**src/rtl/bcd2_seg7_scan_pkg.sv**
```systemverilog
// ---------------------------------------------------------------------------
// seg7_pkg
// Shared types and constants for the two-digit BCD 7-segment scanner.
//   state_t   : scan FSM states, in display order
//   SEG_*     : active-low segment patterns {g,f,e,d,c,b,a}
//   AN_*      : active-low anode patterns, an[0]=units, an[1]=tens
// ---------------------------------------------------------------------------
package seg7_pkg;

   typedef enum logic [1:0] {
      SHOW_LO = 2'd0,
      GAP_LO  = 2'd1,
      SHOW_HI = 2'd2,
      GAP_HI  = 2'd3
   } state_t;

   localparam logic [6:0] SEG_BLANK = 7'h7F;
   localparam logic [6:0] SEG_E     = 7'b0000110;

   localparam logic [1:0] AN_OFF = 2'b11;
   localparam logic [1:0] AN_LO  = 2'b10;
   localparam logic [1:0] AN_HI  = 2'b01;

endpackage

```
**src/rtl/bcd_to_seg7.sv**
```systemverilog
// ---------------------------------------------------------------------------
// bcd_to_seg7
// Purely combinational BCD nibble to active-low 7-segment decoder.
// Any nibble above 9 decodes to the "E" glyph.
//   digit : 4-bit BCD input
//   seg   : 7-bit active-low segments {g,f,e,d,c,b,a}
// ---------------------------------------------------------------------------
module bcd_to_seg7
   import seg7_pkg::*;
(
   input  logic [3:0] digit,
   output logic [6:0] seg
);

   // Lookup of the digit glyphs; everything outside 0..9 shows "E".
   always_comb begin
      seg = SEG_E;
      case (digit)
         4'd0:    seg = 7'b1000000;
         4'd1:    seg = 7'b1111001;
         4'd2:    seg = 7'b0100100;
         4'd3:    seg = 7'b0110000;
         4'd4:    seg = 7'b0011001;
         4'd5:    seg = 7'b0010010;
         4'd6:    seg = 7'b0000010;
         4'd7:    seg = 7'b1111000;
         4'd8:    seg = 7'b0000000;
         4'd9:    seg = 7'b0010000;
         default: seg = SEG_E;
      endcase
   end

endmodule

```
**src/rtl/bcd2_seg7_scan.sv**
```systemverilog
// ---------------------------------------------------------------------------
// bcd2_seg7_scan
// Captures a packed two-digit BCD value and drives a two-digit common-anode
// 7-segment display by time multiplexing, with an all-off gap between digit
// slots to suppress ghosting. A non-BCD value shows "EE".
//   clk    : system clock, rising edge
//   rst    : synchronous reset, active-high
//   load   : capture strobe for bcd_in
//   bcd_in : packed BCD, [7:4] tens, [3:0] units
//   seg    : active-low segments {g,f,e,d,c,b,a}, registered
//   an     : active-low anodes, an[0]=units, an[1]=tens, registered
//   err    : high while the held value contains a nibble above 9, registered
// Optional build macro SEG7_LEADING_ZERO_BLANK_EN blanks a zero tens digit.
// ---------------------------------------------------------------------------
module bcd2_seg7_scan
   import seg7_pkg::*;
#(
   parameter int REFRESH_DIV = 50000,
   parameter int GAP_CYCLES  = 8
)(
   input  logic       clk,
   input  logic       rst,
   input  logic       load,
   input  logic [7:0] bcd_in,
   output logic [6:0] seg,
   output logic [1:0] an,
   output logic       err
);

   localparam int CW = $clog2(REFRESH_DIV);

   state_t          state;
   state_t          next_state;
   logic [CW-1:0]   cnt;
   logic [CW-1:0]   limit_m1;
   logic            slot_end;
   logic [7:0]      held;
   logic [3:0]      digit;
   logic [6:0]      dec_seg;
   logic [6:0]      seg_next;
   logic [1:0]      an_next;

   // Slot length depends on whether a digit is lit or the gap is active;
   // the gap is always shorter, so the shared counter never overflows.
   always_comb begin
      limit_m1 = CW'(GAP_CYCLES - 1);
      if (state == SHOW_LO || state == SHOW_HI) begin
         limit_m1 = CW'(REFRESH_DIV - 1);
      end
      slot_end = (cnt == limit_m1);
   end

   // Scan order advances at the end of each slot.
   always_comb begin
      next_state = state;
      if (slot_end) begin
         case (state)
            SHOW_LO: next_state = GAP_LO;
            GAP_LO:  next_state = SHOW_HI;
            SHOW_HI: next_state = GAP_HI;
            default: next_state = SHOW_LO;
         endcase
      end
   end

   // Outputs are decoded from the next state so anode, segments and state
   // all change on the same edge; the gap states guarantee that the two
   // anodes are never driven low together.
   assign digit = (next_state == SHOW_HI) ? held[7:4] : held[3:0];

   bcd_to_seg7 u_dec (
      .digit (digit),
      .seg   (dec_seg)
   );

   always_comb begin
      an_next  = AN_OFF;
      seg_next = SEG_BLANK;
      case (next_state)
         SHOW_LO: begin
            an_next  = AN_LO;
            seg_next = err ? SEG_E : dec_seg;
         end
         SHOW_HI: begin
            an_next  = AN_HI;
            seg_next = err ? SEG_E : dec_seg;
`ifdef SEG7_LEADING_ZERO_BLANK_EN
            if (!err && held[7:4] == 4'd0) begin
               seg_next = SEG_BLANK;
            end
`endif
         end
         default: begin
            an_next  = AN_OFF;
            seg_next = SEG_BLANK;
         end
      endcase
   end

   // Capture, scan timing and registered outputs. A load only changes the
   // held value; it never restarts the scan, so a new value shows up one
   // edge later within whatever slot is current.
   always_ff @(posedge clk) begin
      if (rst) begin
         state <= SHOW_LO;
         cnt   <= '0;
         held  <= 8'h00;
         err   <= 1'b0;
         seg   <= SEG_BLANK;
         an    <= AN_OFF;
      end else begin
         state <= next_state;
         cnt   <= slot_end ? '0 : cnt + CW'(1);
         seg   <= seg_next;
         an    <= an_next;
         if (load) begin
            held <= bcd_in;
            err  <= (bcd_in[7:4] > 4'd9) || (bcd_in[3:0] > 4'd9);
         end
      end
   end

endmodule

```
**config.mk**
```make
export PLATFORM = ihp-sg13g2
export DESIGN_NAME = bcd2_seg7_scan
export DESIGN_NICKNAME = d
export VERILOG_FILES = /design/src/rtl/bcd2_seg7_scan_pkg.sv /design/src/rtl/bcd_to_seg7.sv /design/src/rtl/bcd2_seg7_scan.sv
export SDC_FILE = /design/constraint.sdc
export NUM_CORES = 1
export LEC_CHECK = 0
export BUFFER_PORTS_ARGS = -buffer_cell sg13g2_buf_2
export CAP_MARGIN = 20
export CORE_MARGIN = 24
export CORE_UTILIZATION = 59
export CTS_CLUSTER_SIZE = 7
export DETAILED_ROUTE_END_ITERATION = 12
export GPL_TIMING_DRIVEN = 1
export PLACE_DENSITY = 0.9
export SYNTH_ARGS = -nofsm -noshare
export SYNTH_HDL_FRONTEND = slang
export SYNTH_SLANG_ARGS = --single-unit
```
**constraint.sdc**
```tcl
create_clock -name clk -period 1.65 [get_ports clk]
set_input_delay 0.2475 -clock clk [delete_from_list [all_inputs] [get_ports clk]]
set_output_delay 0.2475 -clock clk [all_outputs]
set_load 0.01 [all_outputs]
```
==> flow_summary.yaml, run 1 <==
global_routing:
  grt_pass1_wl_mm: 9.97
  antenna_found_initial: 0
  grt_max_degree: 9
  grtUsageTotal: 0.0549
  grt_pass1_vias: 1749
  grt_overflow: 0
synth:
  netlist_area_um2: 3750
  synth_top_cell_by_area: "dfrbpq_1"
  ys_ff_latch: 36
  synth_ff_type: "dfrbpq_1"
  syn_area_per_cell_um2: 15.8
  synthDominantCellAreaShare: 0.470
  synth.top_cells.by_area: "dfrbpq_1 47%, nor2_1 5.0%, a21oi_1 4.8%, nand2_1 4.6%, o21ai_1 3.9%"
  ys_seq_area_frac: 0.470
  synth_warnings: 1
  ys_types: 34
  syn_inst: 238
cts:
  cts_hold_buffers: 0
  cts_sinks: 36
  cts-root-buf: "buf_4"
  clkTransAtPathRegs_ps: 40
  cts_tree: "built"
  clkLatencyLatePin_ps: 220
  post-cts-setup-buffers: 0
  cts_resized: 0
  cts_made_buffers: 9
  cts_buffer_depth: 2
  htree_levels: 3
route:
  drtIter0Drc: 100
  ant_nets: 0
  wl_metal2_mm: 3.19
  top_layer_used: "Metal5"
  drc: 0
  dr_wl_metal3_mm: 2.50
  metal4_length_um: 283
  drt-total-wl_mm: 5.98
  first_pass_iters: 4
  num_vias: 1741
  via_per_inst: 5.71
  routedWlPerCell_um: 19.6
placement:
  dp_hpwl_mm: 4.73
  place_congestion: 0.467
  pre_cts_slack_ps: 225
  io_buffers: 20
status:
  status: "complete, no violations"
layout:
  drive_gt1_frac: 0.121
  multi_input_area_um2: 1810
  seqCellArea_um2: 1760
  fin_nets: 314
  diodes: 0
  fillCellCount: 293
  synthToLayoutAreaGrowth_pct: 14.9
worst_hold_path:
  hold_depth: 3
  holdCritStartpoint: "bcd_in[4]"
  hp-class: "in2reg"
  hold_end: "held[4]$_SDFFE_PP0P_"
floorplan:
  tap_cells: 0
  die_w_um: 128
  core_region_area_um2: 6020
  die_area_um2: 16300
  ioPinCount: 21
  row_count: 20
  initial_core_util: 0.622
  die_h_um: 128
critical_path:
  worst_setup_path_end_kind: "flip-flop"
  regToRegStartpoint: "cnt[0]$_SDFF_PP0_"
  regToRegSetupSlack_ps: 220
  arrival_ps: 1520
  path_class: "reg2reg"
  required_ps: 1740
  regToRegEndpoint: "seg[4]$_SDFF_PP1_"
  cp-start-kind: "flip-flop"
  reg2reg_depth: 7
  worstPathMaxFanout: 6
sta:
  rsz0062_at_grt: "false"
  tns_ps: 0
  drv_slew: 0
  setup_viol: 0
  clock.fmax_mhz: 701
  worst_pin_slew_ps: 289
  drv_fanout: 0
  slew_headroom: 0.885
  holdWs_ps: 203
  skew_ps: 3.56
  worst_slack_ps: 224
  finalHoldViolations: 0
  period_minus_slack_ps: 1430
  period_share: 0.864
power:
  power.leakage_uw: 0.126
  ir_worst_vdd_uv: 4600
  power_density_nw_per_um2: 407
run:
  cap_violations: 0
## worst max-delay path, cell delays in order, from the launching register on
cell and delay [ps]:
dfrbpq_1 210, and3_2 140, and3_1 120, buf_1 130, a21o_1 160, a221oi_1 280, nand2b_2 140, o21ai_1 120
## where the power goes
group	total (uW)	switching [uW]	internal, uW
clock network	401	194	207
logic	125	70.3	54.9
registers	1230	16.2	1210
total	1750	280	1470
## synth_stat cells (2+ instances only)
cell type	number
nor4_1	4
or3_1	2
inv_1	11
buf_1	9
a221oi_1	5
nand3_1	9
a22oi_1	4
nor2b_1	5
nor3_1	5
and2_1	6
mux2_1	5
nand2b_1	9
nor2_2	3
a21o_1	3
and4_1	2
o21ai_1	16
xor2_1	10
a21oi_1	20
xnor2_1	7
or2_1	2
nand3b_1	4
nor4_2	2
nand2_1	24
nor2_1	26
dfrbpq_1	36
## metrics by stage
step	cells	total power (uW)	area, um2	util
2_1_floorplan	273	1320	4000	-
3_3_place_gp	292	1360	4150	0.689
3_5_place_dp	292	1360	4150	0.689
4_1_cts	305	1760	4310	0.715
5_1_grt	305	1820	4310	0.715
6_report	305	1750	4310	0.715
## placed cells by master (no fill, tap or decap), drive strengths merged
cell type  Yosys  routed
nand3          9       9
a21o           3       3
mux2           5       5
or2            2       2
and3           2       2
o21ai         16      16
nand3b         4       4
and4           2       2
nor2b          5       5
a22oi          4       4
or3            2       2
nand2         24      24
nor3           6       6
nor2          29      29
xor2          10      10
a221oi         5       5
nor4           6       6
tiehi          1      36
nand2b        10      10
buf           11      39
or4            1       1
a21oi         20      20
inv           11      15
xnor2          7       7
and2           6       6
dfrbpq        36      36
nand4          1       1
## worst max-delay path by stage
stage,start,endpoint,slack (ps),cells past startpoint
3_3_place_gp,cnt[0]$_SDFF_PP0_,seg[4]$_SDFF_PP1_,300,7
6_report,cnt[0]$_SDFF_PP0_,seg[4]$_SDFF_PP1_,220,7
2_1_floorplan,cnt[0]$_SDFF_PP0_,seg[2]$_SDFF_PP1_,410,7
3_5_place_dp,cnt[0]$_SDFF_PP0_,seg[4]$_SDFF_PP1_,220,7
4_1_cts,cnt[0]$_SDFF_PP0_,seg[4]$_SDFF_PP1_,210,7
5_1_grt,cnt[0]$_SDFF_PP0_,seg[3]$_SDFF_PP1_,50,7
## routing by layer
layer	up-vias	track usage
Metal1	937	-
Metal2	743	0.146
Metal3	59	0.0794
Metal4	2	0.00260
Metal5	-	0
## registers in the layout, indices dropped and copies added, names as in the netlist
register  count
an            2
cnt          16
err           1
held          8
seg           7
state         2
## cells by family (layout without fill, tap and decap cells)
kind of cell	count (synthesis)	in the layout	synth area share
XOR/XNOR	17	17	0.0658
buffers and inverters	22	54	0.0436
AO/OA/AOI/OAI	48	48	0.128
AND/OR/NAND/NOR	109	109	0.266
other	1	36	0.00194
multiplexers	5	5	0.0242
flip-flops	36	36	0.470
## area by class of cell
type,count,share of cell area
Inverter,11,0.0139
Multi-Input combinational cell,179,0.421
Tie cell,36,0.0607
Clock inverter,4,0.00506
Timing Repair Buffer,30,0.0590
Sequential cell,36,0.410
Clock buffer,9,0.0303
Note: power is estimated with default switching activity, not from simulation.
==> run 2: changes to the inputs <==
--- a/config.mk
+++ b/config.mk
@@ -8,11 +8,11 @@
 export BUFFER_PORTS_ARGS = -buffer_cell sg13g2_buf_2
 export CAP_MARGIN = 20
 export CORE_MARGIN = 24
-export CORE_UTILIZATION = 59
+export CORE_UTILIZATION = 45
 export CTS_CLUSTER_SIZE = 7
 export DETAILED_ROUTE_END_ITERATION = 12
 export GPL_TIMING_DRIVEN = 1
-export PLACE_DENSITY = 0.9
+export PLACE_DENSITY = 0.73
 export SYNTH_ARGS = -nofsm -noshare
 export SYNTH_HDL_FRONTEND = slang
 export SYNTH_SLANG_ARGS = --single-unit
==> flow_summary.yaml, run 2 (synthesis gave the netlist of run 1 again) <==
sta:
  period_share: 0.880
  worst_pin_slew_ps: 250
  drv_fanout: 0
  clock.fmax_mhz: 688
  finalHoldViolations: 0
  drv_slew: 0
  rsz0062_at_grt: "false"
  tns_ps: 0
  slew_headroom: 0.900
  setup_viol: 0
  period_minus_slack_ps: 1450
  skew_ps: 7.11
  holdWs_ps: 196
critical_path:
  worstPathMaxFanout: 6
  crit_start: "cnt[0]$_SDFF_PP0_"
  crit_path_max_incr_delay_ps: 240
  crit_buf_inv: 1
  path_class: "reg2reg"
  reg2reg_depth: 7
  arrival_ps: 1550
  worst_setup_path_end_kind: "flip-flop"
  cp-start-kind: "flip-flop"
  regToRegEndpoint: "seg[5]$_SDFF_PP1_"
  crit_chain: "and3_2 > and3_1 > buf_1 > nand2_1 > a221oi_1 > nand2b_2 > o21ai_1"
  regToRegStartpoint: "cnt[0]$_SDFF_PP0_"
  cp.depth: 7
  cp_slowest_cell: "a221oi_1"
  critPathCapture: "seg[5]$_SDFF_PP1_"
  required_ps: 1750
  regToRegSetupSlack_ps: 200
  cp_top_family: "simple AND/OR/NAND/NOR gates"
cts:
  clkLatencyLatePin_ps: 230
  htree_levels: 3
  clkTransAtPathRegs_ps: 40
  cts_resized: 0
  cts_made_buffers: 9
  cts_sinks: 36
  post-cts-setup-buffers: 0
  cts_hold_buffers: 0
  cts_buffer_depth: 2
  cts_tree: "built"
  cts-root-buf: "buf_4"
layout:
  largest_register: "cnt"
  fillCellCount: 472
  fin_nets: 314
  drive_gt1_frac: 0.121
  largest_reg_flops: 16
  reg.largest.list: "cnt (16), held (8), seg (7)"
  diodes: 0
  synthToLayoutAreaGrowth_pct: 14.9
  layout_common_cells: "36 x dfrbpq_1, 36 x tiehi, 26 x nor2_1"
floorplan:
  die_area_um2: 19400
  row_count: 23
  initial_core_util: 0.473
  core_region_area_um2: 7930
  die_w_um: 139
  die_h_um: 139
  ioPinCount: 21
  tap_cells: 0
route:
  first_pass_iters: 4
  ant_nets: 0
  drtIter0Drc: 75
  via_per_inst: 5.43
  drc: 0
  drt-total-wl_mm: 5.79
  num_vias: 1655
  routedWlPerCell_um: 19.0
global_routing:
  top_usage_layer: "Metal2"
  grtUsageTotal: 0.0446
  grt_max_degree: 9
  grt_pass1_wl_mm: 9.63
  use_metal2: 0.111
  grt_pass1_vias: 1718
  use_metal3: 0.0720
  antenna_found_initial: 0
  metal4_usage: 0
  grt_overflow: 0
power:
  ir_worst_vdd_uv: 2770
  power.leakage_uw: 0.238
  power_density_nw_per_um2: 409
status:
  status: "complete, no violations"
worst_hold_path:
  hp-class: "in2reg"
placement:
  dp_hpwl_mm: 4.58
  place_congestion: 0.487
  io_buffers: 20
run:
  cap_violations: 0
[run 2: cell counts in the layout (fill, tap and decap cells not counted)]
No cell type changed its count.
[run 2: worst reg2reg max path: cells and delay by family, from the launching register on]
kind / cells / stage delay, ps
and+or+nand+nor: 4 / 610
buffers and inverters: 1 / 150
DFF: 1 / 230
AOI/OAI and AO/OA: 2 / 350
[run 2: per-layer routing]
metal / up-vias / wire length (um)
Metal5: - / 0
Metal4: 0 / 132
Metal3: 27 / 2710
Metal2: 688 / 2950
Metal1: 940 / -
[run 2: how the worst min path moves through the flow]
stage,slack [ps],end,startpoint,cells after the start
after floorplan,280,cnt[0]$_SDFF_PP0_,cnt[0]$_SDFF_PP0_,1
after global routing,180,held[0]$_SDFFE_PP0P_,bcd_in[0],3
after detailed placement,300,cnt[0]$_SDFF_PP0_,cnt[0]$_SDFF_PP0_,1
after CTS,180,held[0]$_SDFFE_PP0P_,bcd_in[0],3
final,200,held[4]$_SDFFE_PP0P_,bcd_in[4],3
after global placement,290,cnt[0]$_SDFF_PP0_,cnt[0]$_SDFF_PP0_,1
[run 2: cell type report]
class,count,area [um2],area share
sequential,36,1760,0.410
tie,36,261,0.0607
clock inverter,4,21.8,0.00506
timing repair buffer,30,254,0.0590
multi-input combinational,179,1810,0.421
inverter,11,59.9,0.0139
clock buffer,9,131,0.0303
[run 2: through the flow]
| step | worst slack, ps | std cells | area (um2) | utilization | power (uW) |
|---|---|---|---|---|---|
| final | 197 | 305 | 4310 | 0.543 | 1760 |
| after global routing | 36.5 | 305 | 4310 | 0.543 | 1840 |
| after CTS | 204 | 305 | 4310 | 0.543 | 1780 |
| after detailed placement | 219 | 292 | 4150 | 0.524 | 1360 |
| after global placement | 277 | 292 | 4150 | 0.524 | 1360 |
| after floorplan | 415 | 273 | 4000 | - | 1320 |
[run 2: report_power, final]
part / total (uW) / switching (uW) / internal, uW
registers: 1220 / 15.9 / 1210
clock network: 413 / 206 / 207
logic: 125 / 69.7 / 54.9
total: 1760 / 292 / 1470
